[src/rtl/pwm_pkg.sv]
// pwm_multi shared types and helpers.
// Sequencer states, duty ceiling and the duty clamp.
package pwm_pkg;

  localparam int DUTY_MAX = 100;

  typedef enum logic [1:0] {
    CONT,
    IDLE,
    RUN,
    GAP
  } seq_e;

  function automatic logic [7:0] duty_clamp(
    input logic [7:0] d
  );
    return (d > 8'(DUTY_MAX)) ? 8'(DUTY_MAX) : d;
  endfunction

endpackage

[src/rtl/pwm_burst_fsm.sv]
// Burst sequencer for pwm_multi.
// Advances only on period boundaries, from shadowed controls.
module pwm_burst_fsm
  import pwm_pkg::*;
#(
  parameter int BURST_W = 8
) (
  input  logic               clk,
  input  logic               rst_n,
  input  logic               bnd,
  input  logic               start,
  input  logic               mode_sh,
  input  logic               type_sh,
  input  logic [BURST_W-1:0] len_sh,
  output logic               gate,
  output logic               active
);

  seq_e               state_q, state_d;
  logic [BURST_W-1:0] bcnt_q, bcnt_d;
  logic               pend_q, pend_d;
  logic               req;
  logic               last;

  assign req  = pend_q | start;
  assign last = ({1'b0, bcnt_q} + (BURST_W+1)'(1))
             >= {1'b0, len_sh};

  always_comb begin
    state_d = state_q;
    bcnt_d  = bcnt_q;
    pend_d  = req;
    if (bnd) begin
      // A request survives a boundary only by starting a burst.
      pend_d = 1'b0;
      if (!mode_sh) begin
        state_d = CONT;
      end else begin
        unique case (state_q)
          CONT: state_d = IDLE;
          IDLE: begin
            if (req && (len_sh != '0)) begin
              state_d = RUN;
              bcnt_d  = '0;
            end
          end
          RUN: begin
            if (last) begin
              state_d = type_sh ? GAP : IDLE;
              bcnt_d  = '0;
            end else begin
              bcnt_d = bcnt_q + BURST_W'(1);
            end
          end
          GAP: begin
            if (last) begin
              state_d = RUN;
              bcnt_d  = '0;
            end else begin
              bcnt_d = bcnt_q + BURST_W'(1);
            end
          end
        endcase
      end
    end
  end

  always_ff @(posedge clk or negedge rst_n) begin
    if (!rst_n) begin
      state_q <= CONT;
      bcnt_q  <= '0;
      pend_q  <= 1'b0;
    end else begin
      state_q <= state_d;
      bcnt_q  <= bcnt_d;
      pend_q  <= pend_d;
    end
  end

  assign gate   = (state_q == CONT) || (state_q == RUN);
  assign active = (state_q == RUN);

endmodule

[src/rtl/pwm_multi.sv]
// Multi-channel phase-aligned PWM with shadowed config
// and a burst sequencer.
module pwm_multi
  import pwm_pkg::*;
#(
  parameter int NCH     = 4,
  parameter int CNT_W   = 16,
  parameter int BURST_W = 8
) (
  input  logic               sysclk,
  input  logic               reset,
  input  logic [CNT_W-1:0]   period,
  input  logic [8*NCH-1:0]   duty,
  input  logic [NCH-1:0]     ch_en,
  input  logic               burstmode,
  input  logic               bursttype,
  input  logic [BURST_W-1:0] burst_len,
  input  logic               start,
  output logic [NCH-1:0]     pwm,
  output logic               period_tick,
  output logic               burst_active
);

  localparam int PW = CNT_W + 7;

  logic [CNT_W-1:0]   cnt;
  logic [CNT_W-1:0]   per_sh;
  logic [8*NCH-1:0]   duty_sh;
  logic [NCH-1:0]     en_sh;
  logic               bm_sh;
  logic               bt_sh;
  logic [BURST_W-1:0] len_sh;
  logic               run;
  logic               bnd;
  logic               gate;
  logic               active;
  logic [NCH-1:0]     on;

  assign run = (per_sh != '0);
  assign bnd = !run || (cnt == per_sh - CNT_W'(1));

  // Shadows follow inputs every cycle while stopped.
  always_ff @(posedge sysclk or negedge reset) begin
    if (!reset) begin
      cnt     <= '0;
      per_sh  <= '0;
      duty_sh <= '0;
      en_sh   <= '0;
      bm_sh   <= 1'b0;
      bt_sh   <= 1'b0;
      len_sh  <= '0;
    end else if (bnd) begin
      cnt     <= '0;
      per_sh  <= period;
      duty_sh <= duty;
      en_sh   <= ch_en;
      bm_sh   <= burstmode;
      bt_sh   <= bursttype;
      len_sh  <= burst_len;
    end else begin
      cnt <= cnt + CNT_W'(1);
    end
  end

  for (genvar g = 0; g < NCH; g++) begin : g_ch
    logic [PW-1:0] lhs;
    logic [PW-1:0] rhs;
    assign lhs = PW'(cnt) * PW'(DUTY_MAX);
    assign rhs = PW'(per_sh)
               * PW'(duty_clamp(duty_sh[8*g +: 8]));
    assign on[g] = (lhs < rhs);
  end

  pwm_burst_fsm #(
    .BURST_W (BURST_W)
  ) u_fsm (
    .clk     (sysclk),
    .rst_n   (reset),
    .bnd     (bnd),
    .start   (start),
    .mode_sh (bm_sh),
    .type_sh (bt_sh),
    .len_sh  (len_sh),
    .gate    (gate),
    .active  (active)
  );

  always_ff @(posedge sysclk or negedge reset) begin
    if (!reset) begin
      pwm          <= '0;
      period_tick  <= 1'b0;
      burst_active <= 1'b0;
    end else begin
      pwm          <= en_sh & on & {NCH{gate & run}};
      period_tick  <= run && (cnt == '0);
      burst_active <= active;
    end
  end

endmodule

[config.mk]
export PLATFORM = asap7
export DESIGN_NAME = pwm_multi
export DESIGN_NICKNAME = d
export VERILOG_FILES = /design/src/rtl/pwm_pkg.sv /design/src/rtl/pwm_burst_fsm.sv /design/src/rtl/pwm_multi.sv
export SDC_FILE = /design/constraint.sdc
export NUM_CORES = 1
export LEC_CHECK = 0
export BUFFER_PORTS_ARGS = -buffer_cell BUFx2_ASAP7_75t_R
export CAP_MARGIN = 20
export CORE_ASPECT_RATIO = 0.75
export CORE_MARGIN = 0.75
export CORE_UTILIZATION = 25
export CORNER = WC
export DETAILED_ROUTE_END_ITERATION = 8
export GPL_TIMING_DRIVEN = 1
export PLACE_DENSITY = 0.4
export SKIP_LAST_GASP = 1
export SYNTH_ARGS = -nofsm -noshare
export SYNTH_HDL_FRONTEND = slang
export SYNTH_SLANG_ARGS = --single-unit
export TNS_END_PERCENT = 20
[constraint.sdc]
# times in ps, capacitances in fF
create_clock -name sysclk -period 1410 [get_ports sysclk]
set_clock_uncertainty 15 [all_clocks]
set_input_delay 70.5 -clock sysclk [delete_from_list [all_inputs] [get_ports sysclk]]
set_output_delay 70.5 -clock sysclk [all_outputs]
set_load 3 [all_outputs]
**Word level (Yosys, flattened, before mapping)**

Index checks and enable logic that the tools add are counted.

- Register bits: 95
- Bits of input ports: 65
- Output and inout port bits: 6
- Logic and storage cells: 71

- Add/sub/neg operators: 4
- Multipliers: 5
- Order comparisons: 9
- Equal/unequal tests: 8
- Multiplexer cells: 15
- Bitwise operators: 4
- Reduce and logical (&&, ||, !) cells: 13

Operator list:

| operator | number |
|---|---|
| $lt A23 B23 Y1 | 4 |
| $mul A16 B8 Y23 | 4 |
| $mux W8 | 6 |
| $gt A8 B7 Y1 const B | 4 |
| $mul A16 B5 Y21 const B | 1 |
| $add A16 B1 Y16 const B | 1 |
| $eq A16 B16 Y1 | 1 |
| $logic_not A16 Y1 | 1 |
| $mux W16 | 1 |
| $pmux W8 S2 | 1 |
| $reduce_bool A16 Y1 | 1 |
| $sub A16 B1 Y16 const B | 1 |
| $mux W2 | 5 |
| $add A8 B1 Y9 const B | 1 |
| $ge A9 B8 Y1 | 1 |
| $ne A3 B2 Y1 const B | 3 |
| $add A8 B1 Y8 const B | 1 |
| $and A4 B4 Y4 | 2 |
| $pmux W2 S4 | 1 |
| $reduce_and A4 Y1 | 2 |
| $reduce_bool A8 Y1 | 1 |
| $eq A2 B2 Y1 const B | 2 |
| $eq A2 B1 Y1 const B | 1 |
| $logic_and A1 B1 Y1 | 2 |
| 9 further kinds | 10 |

**Longest topological paths before layout**

Gate-level depths: netlist of run 1.

- Depth after elaboration: 6
- Mapped depth: 31
- Depth with buffers taken out: 29

**Modules after synthesis**

A second synthesis of run 1 with hierarchy kept.

- Cells, all modules: 3,129
- Area total of the unflattened synthesis: 354.046 um^2

By module, submodules not included:

| module | instances | cells an instance | area each (um^2) | sequential area each (um^2) |
|---|---|---|---|---|
| pwm_multi | 1 | 3,018 | 339.874 | 31.843 |
| pwm_burst_fsm | 1 | 111 | 14.172 | 4.170 |

**Least setup slack after synthesis of run 1**

No wires, ideal clock.

- Path kind: reg2reg
- Start: register duty_sh[5]
- End: register pwm[0]
- Setup time: 34.7 ps
- Arrival time: 1,432.8 ps
- Required time: 1,360.3 ps
- Slack: -72.4 ps
- Stages on the path, launching flop included: 28
- Path buffers: 3
- Period minus slack after synthesis: 1,482.4 ps
- Cells stage by stage: DFFASRHQNx1 -> BUFx6f -> OA21x2 -> BUFx6f -> BUFx2 -> NAND2x1 -> NOR2x1 -> FAx1 -> INVx1 -> FAx1 -> INVx1 -> FAx1 -> INVx1 -> FAx1 -> XNOR2x2 -> AO21x1 -> AO211x2 -> AO221x1 -> OA211x2 -> OA211x2 -> OR3x1 -> OR4x1 -> AND5x1 -> MAJx2 -> OA211x2 -> OR4x1 -> INVx1 -> AO21x1

- Word-level cells in the longest chain between the ends: 6

Ends and longest elaborated chain:

| what | RTL line | text |
|---|---|---|
| start: declaration | pwm_multi.sv:28 | `logic [8*NCH-1:0] duty_sh;` |
| start signal: assignment | pwm_multi.sv:55 | `duty_sh <= duty;` |
| $gt A8 B7 Y1 | pwm_pkg.sv:17 | `return (d > 8'(DUTY_MAX)) ? 8'(DUTY_MAX) : d;` |
| $mux W8 * | pwm_pkg.sv:17 |  |
| $mul A16 B8 Y23 * | pwm_multi.sv:70 | `* PW'(duty_clamp(duty_sh[8*g +: 8]));` |
| $lt A23 B23 Y1 * | pwm_multi.sv:71 | `assign on[g] = (lhs < rhs);` |
| $and A4 B4 Y4 * (2 in a row) | pwm_multi.sv:94 | `pwm <= en_sh & on & {NCH{gate & run}};` |
| end signal: assignment | pwm_multi.sv:94 |  |
| end: declaration | pwm_multi.sv:19 | `output logic [NCH-1:0] pwm,` |

Every way passes the cells marked *; elsewhere a longest branch is shown, timed or not.
A chain may end at the register's enable or synchronous reset.

**Final worst setup path of run 1**

Same ends and word-level chain as after synthesis.

==> results of run 1 <==
metrics by stage:
step	TNS, ps	utilization	std cells	hold WS (ps)
after global routing	-158	0.283	3675	3.42
after CTS	-16.5	0.281	3645	0.0424
after detailed placement	-87.5	0.274	3534	89.3
after floorplan	-40.6	-	3040	27.3
final	-11.1	0.283	3675	14.4
after global placement	-98.3	0.274	3534	89.3
tightest hold or removal path: cells and delay by family:
kind	cells	cell delay, ps
AO/OA/AOI/OAI	1	30
buffers and inverters	2	49
final cells by class:
type,count,area [um^2]
clock buffers,9,1.57
clock inverters,7,1.41
fillers,6572,960
inverters,496,21.8
multi-input cells,2172,266
flip-flops and latches,95,36.0
well taps,293,8.54
tie cells,95,4.16
repair buffers,508,40.1
repair_timing:
action,4_1_cts,5_1_grt
gates resized for setup,4,8
setup buffers,13,30
endpoints found under the setup margin,4,4
pin swaps,13,35
hold buffers,82,0
endpoints found under the hold margin,107,0
power breakdown:
| group | leakage (nW) | switching [mW] | internal, mW |
|---|---|---|---|
| registers | 224 | 0.00470 | 0.0516 |
| clock network | 45.4 | 0.0291 | 0.0202 |
| logic | 3740 | 0.463 | 0.521 |
| total | 4010 | 0.497 | 0.593 |
metal layers:
layer	part of all wire	routed length (um)
M2	0.50	5270
M3	0.42	4430
M4	0.078	820
M5	0.0050	53
M6	0	0
M7	0	0
layout by cell type, fill, tap and decap left out, types with 8 or more instances in the layout:
| cell type | count |
|---|---|
| INVx1 | 491 |
| BUFx2 | 421 |
| NOR2x1 | 388 |
| FAx1 | 286 |
| AO21x1 | 272 |
| XNOR2x2 | 199 |
| XOR2x2 | 132 |
| OR2x2 | 115 |
| MAJx2 | 105 |
| OA21x2 | 95 |
| DFFASRHQNx1 | 95 |
| TIEHIx1 | 95 |
| OR3x1 | 92 |
| AND2x2 | 87 |
| AND3x1 | 83 |
| NAND2x1 | 60 |
| BUFx3 | 52 |
| OA211x2 | 35 |
| OAI21x1 | 28 |
| BUFx6f | 27 |
| OR4x1 | 24 |
| AND4x1 | 17 |
| OA22x2 | 15 |
| AO22x1 | 15 |
| AO221x1 | 14 |
| AO32x1 | 10 |
| AOI211x1 | 9 |
| AND5x1 | 9 |
| BUFx8 | 9 |
| OAI22x1 | 8 |
cell families after synthesis:
| kind of cell | count (synthesis) | synth area share |
|---|---|---|
| and+or+nand+nor | 900 | 0.240 |
| xor gates and xnor gates | 331 | 0.157 |
| DFF | 95 | 0.107 |
| other | 1 | 0.000130 |
| AOI/OAI and AO/OA | 550 | 0.176 |
| adders and majority gates | 391 | 0.214 |
| buffers and inverters | 678 | 0.106 |
worst min-delay path by stage:
stage,startpoint,to,slack [ps],depth (start not counted)
after floorplan,reset,bm_sh,27,0
after global placement,u_fsm.pend_q,u_fsm.pend_q,89,2
after detailed placement,u_fsm.pend_q,u_fsm.pend_q,89,2
after CTS,burst_len[4],len_sh[4],0.04,3
after global routing,duty[10],duty_sh[10],3,3
final,duty[10],duty_sh[10],14,3
state kept, by name, indices dropped and copies added (netlist names), 2 cells and up:
signal and flops:
duty_sh 32, pwm 4, u_fsm.bcnt_q 8, per_sh 16, len_sh 8, en_sh 4, u_fsm.state_q 2, cnt 16
==> metrics.yaml, run 1 <==
synthesis:
  ys_ff_latch: 95
  async_flop_share: 1.00
  seq_area_frac_synth: 0.107
  netlist_top_cells_count: "491 x INVx1, 389 x NOR2x1, 286 x FAx1"
  synth_area_um2: 337
  synth_ff_type: "DFFASRHQNx1"
  post-synth-top-count-cell: "INVx1"
  synth.yosys.warnings: 1
  syn_inst: 2946
  ys_types: 48
  synth_top_area_cell: "FAx1"
  ys_top_cells_by_area: "FAx1 17%, DFFASRHQNx1 11%, NOR2x1 10%"
  yosys.area.top_type_share: 0.173
  syn_area_per_cell_um2: 0.114
critical_path:
  startpoint_type: "flip-flop"
  endpoint: "pwm[0]"
  reg2reg_slack_ps: -6
  cp_slowest_cell: "DFFASRHQNx1"
  critPathKind: "reg -> reg"
  crit_path_start: "duty_sh[5]"
  path_delay_family: "compound AO/OA/AOI/OAI gates"
  critPathMaxFanout: 6
  reg2reg_depth: 26
  path_buf_inv: 6
  cp.arrival_ps: 1473
  r2r_start: "duty_sh[5]"
  worst-path-stages: 26
  critPathCaptureType: "flip-flop"
  max_stage_delay_ps: 101
  crit_required_ps: 1468
  r2r-end: "pwm[0]"
grt:
  grt_util_m4: 0.0211
  track_usage: 0.0859
  grt_pass1_wl_mm: 15.2
  top_usage_layer: "M2"
  grt_pass1_vias: 23200
  use_m3: 0.146
  m2_usage: 0.247
  grt_max_degree: 73
  grt_overflow: 0
drt:
  vias: 27300
  ant_nets: 0
  post_drt_via_cell_ratio: 7.42
  wire_per_inst_um: 2.88
  routed_wl_mm: 10.6
  drc: 0
  drt-pass1-iter-count: 4
  drt_iter0_drc: 596
cts:
  insertion_delay_ps: 95
  cts_max_path_buffers: 2
  cts_sinks: 95
  cts.htree.levels: 3
  cts_tree: "done"
  root_buffer: "BUFx8"
  cts.clk_slew.worst_paths_ps: 33
  cts_buffers: 9
finish:
  drive_above_1_share: 0.400
  area_growth_pct: 12.5
  nNetsFinal: 3728
  final_area_um2: 379
  diodes: 0
timing:
  setup_ws_ps: -5.66
  finalCriticalPeriod_ps: 1416
  finalCritPeriodShare: 1.00
  fmax_mhz: 706
  finalSetupViolations: 2
  hold_viol_final: 0
  final_max_slew_viol_count: 0
  slew_headroom: 0.274
  rsz0062_at_grt: "true"
  worstMarginPinSlew_ps: 232
floorplan:
  fp-row-count: 117
  coreArea_um2: 1340
  ios: 71
  die-area_um2: 1460
  die_x_um: 43.9
  initial_utilization: 0.252
  die_h_um: 33.3
status:
  status: "finished with violations"
  violations: "negative setup slack"
power_and_ir_drop:
  finalPower_mw: 1.09
  pwr_density_cell_nw_per_um2: 2890
  ir_drop_mv: 1.23
  p_leak_nw: 4010
place:
  hpwlAfterDp_mm: 8.75
  dp_slack_ps: -42.6
  place_area_um2: 367
  place_congestion: 0.595
  io_buffers: 70
job:
  drv_cap: 0
min_path:
  hold_path_class: "in -> reg"
(Power assumes the default switching activity.)
==> run 2: changes to the inputs <==
--- a/config.mk
+++ b/config.mk
@@ -13,9 +13,11 @@
 export CORNER = WC
 export DETAILED_ROUTE_END_ITERATION = 8
 export GPL_TIMING_DRIVEN = 1
-export PLACE_DENSITY = 0.4
+export PLACE_DENSITY = 0.39
 export SKIP_LAST_GASP = 1
 export SYNTH_ARGS = -nofsm -noshare
 export SYNTH_HDL_FRONTEND = slang
+export SYNTH_HIERARCHICAL = 1
+export SYNTH_MINIMUM_KEEP_SIZE = 0
 export SYNTH_SLANG_ARGS = --single-unit
 export TNS_END_PERCENT = 20
==> run 2 against run 1 <==
The run now ends clean. Sequential share of layout area down 0.32 points. Critical path type unchanged. Critical path depth down 2. Largest power group unchanged. Synthesized area up 5.0%. Die area up 4.8%. First-iteration DRC count down 6.4%. Sequential power up 3%. Clock power up 49%. Critical endpoint unchanged. Sequential cell count unchanged. Worst hold slack worse by 3.8 ps.
==> metrics.yaml, run 2 <==
power_and_ir_drop:
  pwr_density_cell_nw_per_um2: 2860
  ir_drop_mv: 1.08
  p_leak_nw: 4160
timing:
  rsz0062_at_grt: "true"
  hold_viol_final: 0
  worstMarginPinSlew_ps: 238
  fin_setup_tns_ps: 0
  holdWs_ps: 10.6
  finalCritPeriodShare: 0.984
  fmax_mhz: 721
  finalSetupViolations: 0
  final_max_slew_viol_count: 0
  slew_headroom: 0.256
  setup_ws_ps: 22.9
  finalCriticalPeriod_ps: 1387
synthesis:
  async_flop_share: 1.00
  synth.yosys.warnings: 33
  syn_area_per_cell_um2: 0.113
  synth_top_area_cell: "FAx1"
  ys_types: 48
  ys_top_cells_by_area: "FAx1 16%, DFFASRHQNx1 10%, NOR2x1 10%"
  seq_area_frac_synth: 0.102
  syn_inst: 3129
  synth_area_um2: 354
  netlist_top_cells_count: "523 x INVx1, 407 x NOR2x1, 286 x AO21x1"
  yosys.area.top_type_share: 0.164
  post-synth-top-count-cell: "INVx1"
  synth_ff_type: "DFFASRHQNx1"
  ys_ff_latch: 95
floorplan:
  ios: 71
  initial_utilization: 0.252
  die-area_um2: 1530
  die_h_um: 34.1
  fp-row-count: 120
  coreArea_um2: 1410
  die_x_um: 45.0
grt:
  grt_overflow: 0
  grt_pass1_wl_mm: 14.8
  grt_max_degree: 70
  grt_pass1_vias: 23500
  track_usage: 0.0790
drt:
  vias: 27500
  routed_wl_mm: 10.2
  ant_nets: 0
  drt_iter0_drc: 558
  drt-pass1-iter-count: 4
  post_drt_via_cell_ratio: 7.30
  drc: 0
  wire_per_inst_um: 2.70
min_path:
  hold_path_class: "in -> reg"
  min_from: "duty[25]"
  min_to: "duty_sh[25]"
  whs_path_depth: 2
finish:
  final_cell_mix: "520 x INVx1, 403 x NOR2x1, 339 x BUFx2"
  final_cells: 3770
  regMostFlops: "duty_sh"
  largest_reg_flops: 32
  final_common_cell: "INVx1"
  area_growth_pct: 10.8
  reg.largest.list: "duty_sh x32, cnt x16, per_sh x16"
  drive_above_1_share: 0.372
  diodes: 0
  nNetsFinal: 3813
  num-fill-cells: 6803
cts:
  cts_buffers: 9
  cts_tree: "done"
  root_buffer: "BUFx16f"
  cts.htree.levels: 3
  cts_max_path_buffers: 2
  cts.clk_slew.worst_paths_ps: 23
  insertion_delay_ps: 78
  cts_sinks: 95
critical_path:
  critPathCaptureType: "flip-flop"
  cp_cell_sequence: "OR2x2, OA211x2, OR3x1, INVx2, FAx1, XOR2x2, FAx1, FAx1, INVx1, FAx1, INVx1, MAJx2, MAJx2, OA211x2, OR5x1, AO22x2, XNOR2x2, OR2x2, AO221x1, AO221x1, AO31x2, AO211x2, AO21x1, OA211x2"
  critPathKind: "reg -> reg"
  startpoint_type: "flip-flop"
  cp_slowest_cell: "DFFASRHQNx1"
  critPathMaxFanout: 5
  r2r-end: "pwm[0]"
  path_buf_inv: 3
  path_delay_family: "compound AO/OA/AOI/OAI gates"
  worst-path-stages: 24
  crit_required_ps: 1460
  reg2reg_depth: 24
  r2r_start: "duty_sh[5]"
  reg2reg_slack_ps: 23
  cpMostUsedCell: "FAx1"
  cp.arrival_ps: 1437
  max_stage_delay_ps: 105
job:
  drv_cap: 0
status:
  status: "finished clean"
place:
  io_buffers: 70
  dp_slack_ps: -24.3
  place_congestion: 0.572
  hpwlAfterDp_mm: 8.37
  dp.cells: 3576
[run 2: cell count changes after synthesis, sizes merged, moves of 7 or more]
cell / delta
BUF: +26
AO221: +13
AOI21: +28
MAJ: -21
AND3: +7
INV: +28
NAND2: +31
OR2: -9
AND4: +11
NOR2: +17
OAI21: +8
OA211: +28
AO21: +13
OR5: +10
[run 2: logic make-up (layout without fill, tap and decap cells)]
kind of cell | count (synthesis) | in the layout | synth area share
other cells | 2 | 95 | 0.000247
xor+xnor | 329 | 329 | 0.149
flops | 95 | 95 | 0.102
buf+inv | 732 | 979 | 0.109
fa+ha+maj | 368 | 368 | 0.195
simple gates | 972 | 972 | 0.248
compound gates | 631 | 631 | 0.197
[run 2: cell type report]
class | count | area [um^2] | area share
Tie cell | 95 | 4.16 | 0.0106
Clock buffer | 9 | 2.89 | 0.00736
Multi-Input combinational cell | 2300 | 280 | 0.714
Tap cell | 301 | 8.78 | 0.0224
Timing Repair Buffer | 439 | 35.7 | 0.0910
Sequential cell | 95 | 36.0 | 0.0918
Clock inverter | 7 | 1.72 | 0.00439
Inverter | 524 | 23.0 | 0.0586
[run 2: timing repair]
| action | CTS | global route |
|---|---|---|
| setup buffers | 29 | 107 |
| hold buffers | 41 | 0 |
| setup endpoints to repair | 4 | 4 |
| gates resized for setup | 5 | 35 |
| endpoints found under the hold margin | 41 | 0 |
| cloned | 0 | 1 |
| pin swaps | 23 | 117 |
[run 2: metal layers]
metal | GRT usage | share of wire | up-vias | wire, um
M1 | - | - | 10000 | -
M2 | 0.237 | 0.52 | 16400 | 5300
M3 | 0.131 | 0.41 | 1106 | 4190
M4 | 0.0160 | 0.064 | 39 | 653
M5 | 0.00356 | 0.0032 | 0 | 33
M6 | 0 | 0 | 0 | 0
M7 | 0 | 0 | - | 0
[run 2: where the power goes]
part	internal, mW	switching [mW]	total, mW
registers	0.0511	0.00685	0.0582
logic	0.513	0.474	0.991
clock network	0.0380	0.0355	0.0736
[run 2: worst max-delay path by stage]
stage	start	endpoint	slack, ps
6_report	duty_sh[5]	pwm[0]	23
5_1_grt	duty_sh[5]	pwm[0]	-17
4_1_cts	duty_sh[15]	pwm[1]	-6
3_5_place_dp	duty_sh[31]	pwm[3]	-24
3_3_place_gp	duty_sh[31]	pwm[3]	-18
2_1_floorplan	duty_sh[7]	pwm[0]	-0.6
[run 2: per-stage QoR]
step	total power, mW	area [um^2]	util
floorplan	0.880	359	-
global placement	1.00	372	0.265
detailed placement	0.997	372	0.265
CTS	1.09	382	0.272
global route	1.18	392	0.279
finish	1.12	392	0.279
==> run 3: changes to the inputs <==
==> constraint.sdc (replaced) <==
# times in ps, capacitances in fF
create_clock -name sysclk -period 1173 [get_ports sysclk]
set_clock_uncertainty 15 [all_clocks]
set_input_delay 58.65 -clock sysclk [delete_from_list [all_inputs] [get_ports sysclk]]
set_output_delay 58.65 -clock sysclk [all_outputs]
set_load 3 [all_outputs]
==> run 3 against run 2 <==
Non-clock buffer count is 427 higher. Register-to-register slack worse by 190 ps. Via count is 5.6% higher. Sequential power is 16% higher. Final cell count is 11% higher. Largest cell class unchanged. Die area stayed put. Utilization is 2.3 points higher. Combinational power is 32% higher. The flow now finishes with violations (negative setup slack). Total power is 31% higher. Critical path type unchanged. First-iteration DRC count is 4.7% higher. Design area is 8.3% higher.
==> metrics.yaml, run 3 (synthesis results as in run 2) <==
status:
  status: "finished with violations"
  violations: "negative setup slack"
floorplan:
  initial_utilization: 0.252
  die_x_um: 45.0
  fp-row-count: 120
  die_h_um: 34.1
  die-area_um2: 1530
  ios: 71
  coreArea_um2: 1410
finish:
  reg.largest.list: "duty_sh x32, cnt x16, per_sh x16"
  area_growth_pct: 20.0
  num-fill-cells: 7071
  final_cell_mix: "702 x BUFx2, 523 x INVx1, 402 x NOR2x1"
  regMostFlops: "duty_sh"
  final_cells: 4198
  drive_above_1_share: 0.440
  nNetsFinal: 4241
  largest_reg_flops: 32
  diodes: 0
  final_common_cell: "BUFx2"
drt:
  vias: 29100
  routed-wl-m4_um: 531
  drc: 0
  wl_m3_mm: 4.33
  drt_iter0_drc: 584
  post_drt_via_cell_ratio: 6.92
  wire_per_inst_um: 2.47
  wl_m2_mm: 5.46
  ant_nets: 0
  routed_wl_mm: 10.4
  drt-pass1-iter-count: 4
critical_path:
  max_stage_delay_ps: 99
  cpMostUsedCell: "BUFx2"
  cp.arrival_ps: 1397
  critPathMaxFanout: 9
  path_buf_inv: 12
  crit_required_ps: 1227
  critPathKind: "reg -> reg"
  path_delay_family: "buffers and inverters"
  critPathCaptureType: "flip-flop"
  startpoint_type: "flip-flop"
  cp_slowest_cell: "DFFASRHQNx1"
grt:
  grt_overflow: 0
  track_usage: 0.0819
  grt_pass1_vias: 25800
  grt_max_degree: 52
  grt_pass1_wl_mm: 15.4
power_and_ir_drop:
  pwr_density_cell_nw_per_um2: 3450
  ir_drop_mv: 1.38
  p_leak_nw: 4690
timing:
  finalCritPeriodShare: 1.15
  setup_ws_ps: -171
  worstMarginPinSlew_ps: 224
  finalCriticalPeriod_ps: 1344
  final_max_slew_viol_count: 0
  hold_viol_final: 0
  slew_headroom: 0.299
  rsz0062_at_grt: "true"
  fmax_mhz: 744
  finalSetupViolations: 4
  holdWs_ps: 21.0
cts:
  cts_sinks: 95
  cts_max_path_buffers: 2
  root_buffer: "BUFx16f"
  cts.clk_slew.worst_paths_ps: 21
  insertion_delay_ps: 82
  cts.htree.levels: 3
  cts_tree: "done"
  cts_buffers: 9
place:
  place_congestion: 0.576
  io_buffers: 70
  hpwlAfterDp_mm: 8.80
  dp.cells: 4021
job:
  drv_cap: 0
min_path:
  hold_path_class: "in -> reg"
-- run 3: power by group --
| group | internal (mW) | switching, mW |
|---|---|---|
| Sequential | 0.0615 | 0.00590 |
| Clock | 0.0464 | 0.0377 |
| Combinational | 0.705 | 0.604 |
-- run 3: cell type report --
type                            instances  area, um^2  share of cell area
Clock buffer                           10        3.06             0.00721
Clock inverter                          6        1.12             0.00264
Inverter                              524        22.9              0.0540
Multi-Input combinational cell       2301         280               0.659
Sequential cell                        95        36.0              0.0847
Tap cell                              301        8.78              0.0207
Tie cell                               95        4.16             0.00978
Timing Repair Buffer                  866        68.7               0.162
-- run 3: routing by layer --
metal,share of wire,vias up,GRT usage
M1,-,10900,-
M6,0,0,0
M2,0.53,17100,0.244
M4,0.051,55,0.0128
M5,0.0044,0,0.00570
M7,0,-,0
M3,0.42,1008,0.139
-- run 3: through the flow --
| stage | setup slack (ps) | setup TNS (ps) | util | power (mW) | area, um^2 |
|---|---|---|---|---|---|
| finish | -171 | -659 | 0.302 | 1.47 | 425 |
| global route | -222 | -878 | 0.302 | 1.54 | 425 |
| floorplan | -206 | -822 | - | 1.06 | 359 |
| global placement | -241 | -840 | 0.290 | 1.36 | 408 |
| CTS | -180 | -709 | 0.302 | 1.47 | 424 |
| detailed placement | -229 | -839 | 0.290 | 1.36 | 408 |
-- run 3: worst reg2reg max path, delay by kind of cell (launching register included) --
kind            cells  stage delay [ps]
buf+inv            12              360
compound gates      8              348
fa+ha+maj           3              211
simple gates        4              187
xor+xnor            2              109
flops               1               99
-- run 3: worst paths after layout --
path / end / depth (start not counted) / slack (ps) / startpoint
max in group asynchronous: per_sh[4] / 5 / 838 / reset
hold / removal: bt_sh / 3 / 21 / bursttype
setup / recovery: pwm[0] / 29 / -171 / duty_sh[6]
hold reg to reg: u_fsm/pend_q / 2 / 92 / u_fsm/pend_q
min in group asynchronous: cnt[11] / 3 / 28 / reset
setup reg to reg: pwm[0] / 29 / -171 / duty_sh[6]
-- run 3: repair_timing --
item | 4_1_cts | 5_1_grt
endpoints found under the hold margin | 94 | 0
gates cloned | 1 | 0
setup buffers | 47 | 5
hold buffers | 108 | 0
gates resized for setup | 15 | 10
pin swaps | 49 | 21
endpoints found under the setup margin | 4 | 4
